===== src/rtl/regfile_wr_sched.sv =====
// Write-port scheduler: round-robin A/B arbitration plus a zero-fill sweep.
// Optional macro WR_ZERO_GUARD_EN: register 0 is hardwired zero.
module regfile_wr_sched #(
  parameter int DW = 32,
  parameter int AW = 5
) (
  input  logic                 Clk,
  input  logic                 Clr,
  input  logic                 ReqA,
  input  logic [AW-1:0]        AddrA,
  input  logic [DW-1:0]        DataA,
  output logic                 GntA,
  input  logic                 ReqB,
  input  logic [AW-1:0]        AddrB,
  input  logic [DW-1:0]        DataB,
  output logic                 GntB,
  input  logic                 SweepReq,
  output logic [(2**AW)-1:0]   WrEn,
  output logic [DW-1:0]        WrData,
  output logic                 Busy,
  output logic                 SweepDone
);

  localparam int NREG = 2**AW;

`ifdef WR_ZERO_GUARD_EN
  localparam logic [AW-1:0] FIRST_IDX = AW'(1);
`else
  localparam logic [AW-1:0] FIRST_IDX = '0;
`endif
  localparam logic [AW-1:0] LAST_IDX = '1;

  typedef enum logic {
    IDLE,
    SWEEP
  } state_t;

  state_t          state;
  logic [AW-1:0]   idx;
  logic [AW-1:0]   next_idx;
  logic            pref_b;

  logic            elig_a;
  logic            elig_b;
  logic            pick_a;
  logic            pick_b;
  logic [AW-1:0]   sel_addr;
  logic [DW-1:0]   sel_data;

  function automatic logic [NREG-1:0] onehot(
    input logic [AW-1:0] a
  );
    onehot    = '0;
    onehot[a] = 1'b1;
  endfunction

  // Address decode for requester writes; the sweep uses onehot directly.
  function automatic logic [NREG-1:0] decode(
    input logic [AW-1:0] a
  );
    decode = onehot(a);
`ifdef WR_ZERO_GUARD_EN
    if (a == '0) begin
      decode = '0;
    end
`endif
  endfunction

  // A requester granted last edge sits out one edge so a held
  // level request cannot be written twice.
  always_comb begin
    elig_a   = ReqA & ~GntA;
    elig_b   = ReqB & ~GntB;
    pick_a   = elig_a & (~elig_b | ~pref_b);
    pick_b   = elig_b & (~elig_a | pref_b);
    sel_addr = pick_a ? AddrA : AddrB;
    sel_data = pick_a ? DataA : DataB;
    next_idx = idx + AW'(1);
  end

  always_ff @(posedge Clk) begin
    if (Clr) begin
      state     <= IDLE;
      idx       <= '0;
      pref_b    <= 1'b0;
      GntA      <= 1'b0;
      GntB      <= 1'b0;
      WrEn      <= '0;
      WrData    <= '0;
      Busy      <= 1'b0;
      SweepDone <= 1'b0;
    end else begin
      unique case (state)
        IDLE: begin
          SweepDone <= 1'b0;
          if (SweepReq) begin
            state  <= SWEEP;
            idx    <= FIRST_IDX;
            GntA   <= 1'b0;
            GntB   <= 1'b0;
            WrEn   <= onehot(FIRST_IDX);
            WrData <= '0;
            Busy   <= 1'b1;
          end else begin
            GntA <= pick_a;
            GntB <= pick_b;
            if (pick_a | pick_b) begin
              WrEn   <= decode(sel_addr);
              WrData <= sel_data;
              pref_b <= pick_a;
            end else begin
              WrEn <= '0;
            end
          end
        end
        SWEEP: begin
          GntA <= 1'b0;
          GntB <= 1'b0;
          if (idx == LAST_IDX) begin
            state     <= IDLE;
            WrEn      <= '0;
            Busy      <= 1'b0;
            SweepDone <= 1'b1;
          end else begin
            idx  <= next_idx;
            WrEn <= onehot(next_idx);
          end
        end
        default: begin
          state <= IDLE;
        end
      endcase
    end
  end

  a_gnt_excl: assert property (
    @(posedge Clk) !(GntA && GntB)
  );

  a_en_onehot: assert property (
    @(posedge Clk) $onehot0(WrEn)
  );

endmodule

===== config.mk =====
export PLATFORM = ihp-sg13g2
export DESIGN_NAME = regfile_wr_sched
export DESIGN_NICKNAME = d
export VERILOG_FILES = /design/src/rtl/regfile_wr_sched.sv
export SDC_FILE = /design/constraint.sdc
export NUM_CORES = 1
export LEC_CHECK = 0
export ABC_CLOCK_PERIOD_IN_PS = 3100
export BUFFER_PORTS_ARGS = -buffer_cell sg13g2_buf_4
export CORE_MARGIN = 18
export CORE_UTILIZATION = 40
export CTS_BUF_LIST = sg13g2_buf_4
export CTS_CLUSTER_DIAMETER = 100
export DETAILED_ROUTE_END_ITERATION = 6
export GPL_TIMING_DRIVEN = 0
export PLACE_DENSITY = 0.66
export SLEW_MARGIN = 5
export SYNTH_ARGS = -nofsm -noshare
export SYNTH_HDL_FRONTEND = slang
export SYNTH_SLANG_ARGS = --single-unit

===== constraint.sdc =====
create_clock -name Clk -period 3.1 [get_ports Clk]
set_input_delay 0.155 -clock Clk [delete_from_list [all_inputs] [get_ports Clk]]
set_output_delay 0.155 -clock Clk [all_outputs]
set_load 0.005 [all_outputs]

==> run metrics, run 1 <==
critical-path cell list=nor2b_2, buf_8, buf_1, and2_1, buf_8, buf_1, buf_8, buf_1, mux2_1, a22oi_1, nor2_1; sequential fraction of design power=66.4%; type of the most critical hold path=in -> reg; final core utilization=59.6%; cell with the biggest individual delay on the critical path=sg13g2_buf_1; number of slew-limit violations in the final report=0; post-synthesis sequential element count=75; Highest Clock Rate=547 MHz; Power Dens Cells=201 nW/um^2; compound-gate portion of the synthesized area=14.5%; result of the run=finished with violations; DP Cell Count=633; Final Hold Viols=0; maximum clock skew at final layout=7.84 ps; TritonCTS clock tree=built; most used flip-flop cell after synthesis=sg13g2_dfrbpq_1; Critical Path Start Type=register; DRT antenna net count=0; number of I/O port buffers=146; maximum level of the CTS H-tree=4; pin count of the biggest net entering global routing=17; worst hold margin=40.3 ps; Top Metal Used=Metal4; Horiz. Die Dim=168 microns; peak fanout along the critical path=8; # rows=34; Root Buffer=sg13g2_buf_4; Total Wirelength=17500 microns; number of max-cap violations=0; number of synthesis warnings=1; clock transition at the register clock pins on the worst setup and hold paths after CTS=40 ps; combinational cell fraction of total power=12.6%; non-filler instance count after layout=655; leakage dissipation=498 nW; initial cell density of the core=41.3%; Total Die Area=28300 sq um; Layout Area Growth over Synthesis=44.4%; syn_area_per_cell=18.0 sq um; antenna diode count=0; Congestion Overflow GR=0; Metal3 layer wire length in the routed design=7510 microns; max-slew headroom at the worst pin=76.6%; post-cts gate resize count=0; global-route total usage across every layer=8.55%; Int Pwr=1.69 mW; Pre-antenna DRT Iters=4; start point of the worst min-delay path=SweepReq; maximum clock path buffer count=2; number of sinks handled by clock tree synthesis=75; Setup Slack @ Placement=1170 ps; number of well taps=0; final critical-path share of the clock period=59.0%; post-layout net count=731; number of max-fanout violations in the final report=1; total cell area at the placement stage=9830 sq um; clock latency on the worst-skew pair=290 ps; final non-filler cell area=10100 sq um; fraction of final layout cells sized beyond drive strength 1=28.2%; violation count after the first detailed-routing iteration=224; DR WL/cell=26.8 microns; Inserted Clock Buffers=17; Peak supply drop=3.76 mV; portion of netlist area occupied by mux cells=9.60%; number of fillers in the final layout=916; core outline area=17000 sq um; synthesized-area fraction occupied by xor and xnor cells=0.207%; unrepaired setup endpoints after global routing=false; via total after detailed routing=3595; antenna violations before repair=0; Metal2 Wirelength=9600 microns; Total Negative Setup Slacks=0 ps; relative contribution of the clock network to total power=21.0%; data arrival time of the critical path=1990 ps; violations in the final reports=max-fanout violations; switching part of the total power=17.1%; synthesized instance count=389; net switching power=347 uW; DRC=0; classification of the worst setup path=reg -> reg; sum of internal, switching and leakage power=2.03 mW; mean number of vias per cell=5.49; Worst Tran Pin Value=587 ps; # hold bufs at CTS=0; endpoint kind of the worst setup timing path=register; distinct cell type count after synthesis=28; share of synthesized cell area in and, or, nand and nor gates=16.7%; post-layout min period=1830 ps; wire length of the first global-routing pass=26900 microns; post-synthesis sequential area ratio=52.5%; post-synthesis cell area=7000 sq um; largest incremental delay on the critical path=230 ps; Post-CTS Setup Bufs=0; startpoint of the lowest-slack register-to-register path=GntA; data required time of the worst path=3260 ps; vias in the first global route=3806; detailed placer's ending HPWL=14600 microns; number of failing setup endpoints in the final timing report=0; die extent in y=168 microns; amount of wire on Metal4 after detailed routing=408 microns; count of pins on the block boundary=147; dominant combinational cell family by area after synthesis=simple AND/OR/NAND/NOR gates; final worst-path setup slack=1270 ps; CP startpoint=GntA; GP Congestion=0.519
==> registers in the layout, summed over array words and instances (netlist names) <==
register,count
SweepDone,1
idx,5
state,1
WrEn,32
WrData,32
GntA,1
Busy,1
GntB,1
pref_b,1
==> power by group through the flow <==
stage / Combinational, mW / Clock, mW / Sequential (mW)
global route: 0.280 / 0.477 / 1.35
CTS: 0.257 / 0.439 / 1.35
floorplan: 0.128 / 0 / 1.36
finish: 0.257 / 0.427 / 1.35
detailed placement: 0.256 / 0 / 1.37
global placement: 0.242 / 0 / 1.37
==> per-layer routing <==
metal   vias to the layer above  global-route usage [%]
Metal5                        -                       0
Metal4                        0                  0.0966
Metal3                       76                    13.1
Metal2                     1621                    22.1
Metal1                     1898                       -
==> critical path: cells and delay by family (launching register included) <==
| kind | cells | cell delay (ps) |
|---|---|---|
| buffers and inverters | 6 | 930 |
| and+or+nand+nor | 3 | 270 |
| DFF | 1 | 190 |
| muxes | 1 | 220 |
| AOI/OAI and AO/OA | 1 | 80 |
==> kinds of logic (layout without fill, tap and decap cells) <==
logic type / Yosys count / after routing
buffers and inverters: 41 / 233
multiplexers: 37 / 37
flip-flops: 75 / 75
XOR/XNOR: 1 / 1
other: 1 / 75
AO/OA/AOI/OAI: 95 / 95
AND/OR/NAND/NOR: 139 / 139
==> cell usage after synthesis, types with 3 or more instances <==
master / count / share of area, %
sg13g2_buf_1: 13 / 1.3
sg13g2_nor2b_1: 5 / 0.65
sg13g2_a22oi_1: 59 / 9.1
sg13g2_nand3b_1: 6 / 1.1
sg13g2_nand4_1: 9 / 1.4
sg13g2_buf_2: 7 / 0.91
sg13g2_nand3_1: 5 / 0.65
sg13g2_or2_1: 3 / 0.39
sg13g2_mux2_1: 37 / 9.6
sg13g2_o21ai_1: 11 / 1.4
sg13g2_nor4_1: 3 / 0.47
sg13g2_a21oi_2: 4 / 0.83
sg13g2_inv_1: 11 / 0.86
sg13g2_buf_8: 9 / 3.0
sg13g2_dfrbpq_1: 75 / 53
sg13g2_nand2_1: 15 / 1.6
sg13g2_nand2b_1: 5 / 0.65
sg13g2_a21oi_1: 14 / 1.8
sg13g2_a21o_1: 6 / 1.1
sg13g2_nor2_1: 65 / 6.7
sg13g2_and2_1: 10 / 1.3
sg13g2_nor3_1: 11 / 1.4
==> cell type report <==
class | instances | area [sq um] | area share (%)
sequential | 75 | 3670 | 36.4
clock inverter | 5 | 27.2 | 0.269
inverter | 11 | 59.9 | 0.593
multi-input combinational | 272 | 2870 | 28.4
clock buffer | 17 | 247 | 2.44
tie | 75 | 544 | 5.39
timing repair buffer | 170 | 2290 | 22.7
buffer | 30 | 385 | 3.81
==> final timing paths <==
kind	slack, ps	end	cells past startpoint
max	1270	WrData[31]	11
min	40	GntA	2
max reg2reg	1270	WrData[31]	11
min reg2reg	290	SweepDone	2
==> cells in the final DEF (no fill, tap or decap), types with 11 or more instances in the layout <==
| cell | instances |
|---|---|
| sg13g2_a21oi_1 | 14 |
| sg13g2_buf_1 | 37 |
| sg13g2_buf_4 | 164 |
| sg13g2_nor3_1 | 11 |
| sg13g2_tiehi | 75 |
| sg13g2_a22oi_1 | 59 |
| sg13g2_dfrbpq_1 | 75 |
| sg13g2_nand2_1 | 15 |
| sg13g2_o21ai_1 | 11 |
| sg13g2_inv_1 | 16 |
| sg13g2_mux2_1 | 37 |
| sg13g2_nor2_1 | 65 |
Power figures use the tool's default switching activity.
==> run 2, diff against run 1 <==
--- a/config.mk
+++ b/config.mk
@@ -5,7 +5,7 @@
 export SDC_FILE = /design/constraint.sdc
 export NUM_CORES = 1
 export LEC_CHECK = 0
-export ABC_CLOCK_PERIOD_IN_PS = 3100
+export ABC_CLOCK_PERIOD_IN_PS = 1600
 export BUFFER_PORTS_ARGS = -buffer_cell sg13g2_buf_4
 export CORE_MARGIN = 18
 export CORE_UTILIZATION = 40
@@ -13,7 +13,7 @@
 export CTS_CLUSTER_DIAMETER = 100
 export DETAILED_ROUTE_END_ITERATION = 6
 export GPL_TIMING_DRIVEN = 0
-export PLACE_DENSITY = 0.66
+export PLACE_DENSITY = 0.69
 export SLEW_MARGIN = 5
 export SYNTH_ARGS = -nofsm -noshare
 export SYNTH_HDL_FRONTEND = slang
==> constraint.sdc (replaced) <==
create_clock -name Clk -period 1.6 [get_ports Clk]
set_input_delay 0.08 -clock Clk [delete_from_list [all_inputs] [get_ports Clk]]
set_output_delay 0.08 -clock Clk [all_outputs]
set_load 0.005 [all_outputs]
==> run 2 against run 1 <==
The run still ends with max-fanout violations unresolved. Flip-flop and latch count stayed put. Clock skew increased by 2.8 ps. Sequential share of layout area fell by 0.43 points. Routed wire length is 1.3% higher. Core utilization rose by 0.72 points. Worst hold slack improved by 23 ps. Clock power grew 95%. Combinational power increased by 99%. Critical path depth unchanged. Critical endpoint is now WrData[20].
==> run metrics, run 2 (synthesis results as in run 1) <==
Horiz. Die Dim=168 microns (unchanged); maximum clock path buffer count=2 (unchanged); pin count of the biggest net entering global routing=17 (unchanged); setup slack, reg-to-reg=120 ps (-1150 ps); combined flip-flop and latch cell area=3670 sq um (unchanged); TritonCTS clock tree=built; Metal3 layer wire length in the routed design=7290 microns (-2.9%); number of fillers in the final layout=902 (-1.5%); Setup Slack @ Placement=-241 ps (-1410 ps); result of the run=finished with violations; final non-filler cell area=10200 sq um (+1.2%); non-filler instance count after layout=660 (+0.76%); count of pins on the block boundary=147 (unchanged); violation count after the first detailed-routing iteration=187 (-17%); Power Dens Cells=387 nW/um^2 (+92%); via total after detailed routing=3597 (+0.056%); CP dominant cell by count=sg13g2_buf_8; number of sinks handled by clock tree synthesis=75 (unchanged); post-layout net count=736 (+0.68%); clock transition at the register clock pins on the worst setup and hold paths after CTS=40 ps (about the same); Congestion Overflow GR=0 (unchanged); DRT antenna net count=0 (unchanged); classification of the worst setup path=reg -> reg; Total Die Area=28300 sq um (unchanged); vias in the first global route=3797 (-0.24%); most frequent standard cell in the layout excluding fill and tap cells=sg13g2_buf_4; Total Negative Setup Slacks=0 ps (unchanged); final core utilization=60.3% (+0.72 points); GP Congestion=0.502 (-3.4%); DP Cell Count=633 (unchanged); data arrival time of the critical path=1640 ps (-350 ps); mean number of vias per cell=5.45 (-0.70%); initial cell density of the core=41.3% (unchanged); largest registers=WrData x32, WrEn x32, idx x5; sum of internal, switching and leakage power=3.96 mW (+95%); number of well taps=0 (unchanged); depth of the worst register-to-register path=11 (unchanged); Worst R2R End=WrData[20]; max-slew headroom at the worst pin=75.1% (-1.4 points); Pre-antenna DRT Iters=4 (unchanged); post-layout min period=1480 ps (-347 ps); antenna violations before repair=0 (unchanged); number of max-fanout violations in the final report=1 (unchanged); Critical Path Start Type=register; Total Wirelength=17800 microns (+1.3%); global-route total usage across every layer=8.51% (-0.031 points); final worst-path setup slack=119 ps (-1150 ps); largest incremental delay on the critical path=190 ps (-40 ps); DRC=0 (unchanged); total cell area at the placement stage=9830 sq um (unchanged); Peak supply drop=11.1 mV (+190%); maximum level of the CTS H-tree=4 (unchanged); type of the most critical hold path=in -> reg; number of slew-limit violations in the final report=0 (unchanged); worst hold margin=62.9 ps (+22.6 ps); Highest Clock Rate=675 MHz (+23%); final critical-path share of the clock period=92.6% (+34 points); Layout Area Growth over Synthesis=46.1%; maximum clock skew at final layout=10.6 ps (+2.75 ps); Metal2 Wirelength=10100 microns (+4.9%); Worst Tran Pin Value=623 ps (+36.1 ps); wire length of the first global-routing pass=26700 microns (-0.80%); startpoint of the lowest-slack register-to-register path=GntA; die extent in y=168 microns (unchanged); unrepaired setup endpoints after global routing=false; violations in the final reports=max-fanout violations; endpoint kind of the worst setup timing path=register; core outline area=17000 sq um (unchanged); Inserted Clock Buffers=17 (unchanged); cell with the biggest individual delay on the critical path=sg13g2_dfrbpq_1; Final Hold Viols=0 (unchanged); critical-path cell list=nor2b_2, buf_8, buf_2, and2_1, buf_8, buf_4, buf_8, buf_2, mux2_1, a22oi_1, nor2_1; leakage dissipation=493 nW (-0.92%); antenna diode count=0 (unchanged); number of failing setup endpoints in the final timing report=0 (unchanged); amount of wire on Metal4 after detailed routing=389 microns (-4.7%); DR WL/cell=26.9 microns (+0.54%); clock latency on the worst-skew pair=290 ps (about the same); CP startpoint=GntA; data required time of the worst path=1760 ps (-1500 ps); multi-input gate area in the final layout=2870 sq um (unchanged); # rows=34 (unchanged); Setup crit end=WrData[20]; detailed placer's ending HPWL=14600 microns (+0.37%); highest-count cells in the layout ignoring fill and taps=sg13g2_buf_4 (166), sg13g2_dfrbpq_1 (75), sg13g2_tiehi (75); peak fanout along the critical path=8 (unchanged); Root Buffer=sg13g2_buf_4; number of I/O port buffers=146 (unchanged); fraction of final layout cells sized beyond drive strength 1=29.1% (+0.85 points); number of max-cap violations=0 (unchanged)
## run 2: critical path, delay by kind of cell, from the launching register on
kind                   cells  cell delay, ps
and+or+nand+nor            3             240
DFF                        1             190
buffers and inverters      6             650
muxes                      1             190
AOI/OAI and AO/OA          1              90
## run 2: cell type report
class                      count  share of cell area, %
tie                           75                   5.32
clock inverter                 5                  0.266
sequential                    75                   35.9
buffer                        30                   3.76
clock buffer                  17                   2.41
multi-input combinational    272                   28.1
timing repair buffer         175                   23.6
inverter                      11                  0.586
## run 2: where the power goes
part / internal [mW] / total (mW) / switching (mW)
clock network: 0.396 / 0.834 / 0.437
logic: 0.284 / 0.511 / 0.226
registers: 2.60 / 2.61 / 0.0195
total: 3.28 / 3.96 / 0.683
## run 2: repair_timing
| action | 4_1_cts | 5_1_grt |
|---|---|---|
| endpoints found under the setup margin | 16 | 23 |
| hold buffers | 2 | 0 |
| setup buffers | 0 | 3 |
| endpoints found under the hold margin | 2 | 0 |
| gates resized for setup | 4 | 2 |
| pin swaps | 0 | 3 |
## run 2: worst min-delay path by stage
stage          startpoint    to  slack, ps  depth (start not counted)
6_report             ReqB  GntB         60                          4
3_5_place_dp     SweepReq  GntA        260                          2
5_1_grt              ReqB  GntB         40                          4
4_1_cts              ReqB  GntB         50                          4
2_1_floorplan    SweepReq  GntA        140                          1
3_3_place_gp     SweepReq  GntA        260                          2
## run 2: per-layer routing
layer   track usage (%)  up-vias  share of wire, %
Metal5                0        -                 0
Metal4            0.274        0               2.2
Metal3             12.4       68                41
Metal2             22.7     1611                57
Metal1                -     1918                 -
==> run 3, diff against run 2 <==
--- a/config.mk
+++ b/config.mk
@@ -6,14 +6,13 @@
 export NUM_CORES = 1
 export LEC_CHECK = 0
 export ABC_CLOCK_PERIOD_IN_PS = 1600
-export BUFFER_PORTS_ARGS = -buffer_cell sg13g2_buf_4
 export CORE_MARGIN = 18
 export CORE_UTILIZATION = 40
 export CTS_BUF_LIST = sg13g2_buf_4
 export CTS_CLUSTER_DIAMETER = 100
 export DETAILED_ROUTE_END_ITERATION = 6
+export DONT_BUFFER_PORTS = 1
 export GPL_TIMING_DRIVEN = 0
-export PLACE_DENSITY = 0.69
 export SLEW_MARGIN = 5
 export SYNTH_ARGS = -nofsm -noshare
 export SYNTH_HDL_FRONTEND = slang
==> run 3 against run 2 <==
The flow still finishes with violations (max-fanout violations). Worst hold slack worse by 33 ps. Die area unchanged. Fmax is 0.42% higher. Clock power up 2%. Final area shrank 20%. Sequential share of layout area grew 8.7 points. Routed wire length decreased by 8.2%. Critical path type unchanged. Largest cell class unchanged. Largest power group unchanged. Highest routed layer is now Metal5.
==> run metrics, run 3 (synthesis results as in run 1) <==
Pre-antenna DRT Iters=4 (unchanged); pin count of the biggest net entering global routing=17 (unchanged); Power Dens Cells=464 nW/um^2 (+20%); via total after detailed routing=3206 (-11%); Final Hold Viols=0 (unchanged); final worst-path setup slack=125 ps (+6.26 ps); number of failing setup endpoints in the final timing report=0 (unchanged); wire length of the first global-routing pass=24300 microns (-9.0%); peak fanout along the critical path=8 (unchanged); number of sinks handled by clock tree synthesis=75 (unchanged); final critical-path share of the clock period=92.2% (-0.39 points); largest incremental delay on the critical path=200 ps (about the same); highest-count cells in the layout ignoring fill and taps=sg13g2_dfrbpq_1 (75), sg13g2_tiehi (75), sg13g2_nor2_1 (65); DR WL/cell=31.3 microns (+16%); violation count after the first detailed-routing iteration=163 (-13%); result of the run=finished with violations; endpoint kind of the worst setup timing path=register; fraction of final layout cells sized beyond drive strength 1=8.83% (-20 points); data arrival time of the critical path=1630 ps (about the same); initial cell density of the core=41.3% (unchanged); count of pins on the block boundary=147 (unchanged); critical-path cell list=nor2b_2, buf_8, buf_2, and2_1, buf_8, buf_4, buf_8, buf_4, mux2_1, a22oi_1, nor2_1; number of well taps=0 (unchanged); TritonCTS clock tree=built; unrepaired setup endpoints after global routing=false; maximum clock skew at final layout=12.9 ps (+2.33 ps); antenna violations before repair=0 (unchanged); CP dominant cell by count=sg13g2_buf_8; post-layout min period=1470 ps (-6.26 ps); number of slew-limit violations in the final report=0 (unchanged); global-route total usage across every layer=7.80% (-0.71 points); antenna diode count=0 (unchanged); non-filler instance count after layout=521 (-21%); worst path bufs/invs=6 (unchanged); classification of the worst setup path=reg -> reg; Highest Clock Rate=678 MHz (+0.42%); Root Buffer=sg13g2_buf_4; post-layout net count=597 (-19%); maximum clock path buffer count=2 (unchanged); Critical Path Start Type=register; leakage dissipation=583 nW (+18%); Total Wirelength=16300 microns (-8.2%); max-slew headroom at the worst pin=76.3% (+1.1 points); Total Die Area=28300 sq um (unchanged); violations in the final reports=max-fanout violations; Horiz. Die Dim=168 microns (unchanged); maximum level of the CTS H-tree=4 (unchanged); number of fillers in the final layout=993 (+10%); Layout Area Growth over Synthesis=17.5%; cell with the biggest individual delay on the critical path=sg13g2_dfrbpq_1; Inserted Clock Buffers=17 (unchanged); DRT antenna net count=0 (unchanged); clock latency on the worst-skew pair=290 ps (about the same); Congestion Overflow GR=0 (unchanged); Worst Tran Pin Value=595 ps (-28.1 ps); Setup Slack @ Placement=-281 ps (-39.9 ps); vias in the first global route=3264 (-14%); Peak supply drop=9.13 mV (-18%); DRC=0 (unchanged); mean number of vias per cell=6.15 (+13%); DP Cell Count=486 (-23%); clock transition at the register clock pins on the worst setup and hold paths after CTS=50 ps (about the same); largest registers=WrData x32, WrEn x32, idx x5; number of max-fanout violations in the final report=1 (unchanged); worst hold margin=29.9 ps (-33.0 ps); # rows=34 (unchanged); top cell family by delay on the critical path=buffers and inverters; number of max-cap violations=0 (unchanged); Total Negative Setup Slacks=0 ps (unchanged); type of the most critical hold path=in -> reg; core outline area=17000 sq um (unchanged); GP Congestion=0.536 (+6.8%); die extent in y=168 microns (unchanged); data required time of the worst path=1760 ps (about the same); number of I/O port buffers=0 (-100%); detailed placer's ending HPWL=12900 microns (-12%)
[run 3: cell types whose count changed in the layout (fill, tap and decap cells not counted), sizes merged]
cell / delta
dlygate4sd3: +7
buf: -146
[run 3: power by group]
| part | total (mW) | internal, mW | switching, mW |
|---|---|---|---|
| registers | 2.62 | 2.59 | 0.0276 |
| logic | 0.348 | 0.164 | 0.184 |
| clock network | 0.848 | 0.396 | 0.451 |
| total | 3.82 | 3.16 | 0.663 |
[run 3: per-stage QoR]
step	area, sq um	util (%)	total power [mW]
after floorplan	7540	-	2.89
after global placement	7540	44.4	2.95
after detailed placement	7700	45.4	2.98
after CTS	8040	47.4	3.83
after global routing	8220	48.5	3.97
final	8220	48.5	3.82
[run 3: final cells by class]
type / instances / area, sq um / area share, %
buffer: 30 / 385 / 4.68
clock buffer: 17 / 247 / 3.00
clock inverter: 5 / 27.2 / 0.331
inverter: 11 / 59.9 / 0.728
multi-input combinational: 272 / 2870 / 34.9
sequential: 75 / 3670 / 44.7
tie: 75 / 544 / 6.62
timing repair buffer: 36 / 415 / 5.05
[run 3: worst paths after layout]
kind | from | end | slack [ps] | cells after the start
hold / removal | DataA[7] | WrData[7] | 30 | 3
hold reg to reg | pref_b | GntB | 330 | 2
setup reg to reg | GntA | WrData[2] | 130 | 11
setup / recovery | GntA | WrData[2] | 130 | 11
[run 3: per-layer routing]
layer / vias to the layer above / global-route usage [%] / wire [microns]
Metal5: - / 0 / 34
Metal4: 3 / 0.0644 / 483
Metal3: 80 / 11.6 / 6910
Metal2: 1487 / 20.6 / 8870
Metal1: 1636 / - / -
[run 3: timing repair]
item | in CTS | in global routing
gates cloned | 0 | 0
hold buffers | 3 | 6
setup buffers | 0 | 3
setup endpoints to repair | 10 | 37
hold endpoints to repair | 7 | 3
resized for setup | 4 | 3
pin swaps | 0 | 3
[run 3: worst reg2reg max path: cells and delay by family, from the launching register on]
family                 cells  stage delay, ps
AO/OA/AOI/OAI              1              90
buffers and inverters      6             630
flip-flops                 1             200
multiplexers               1             180
AND/OR/NAND/NOR            3             260
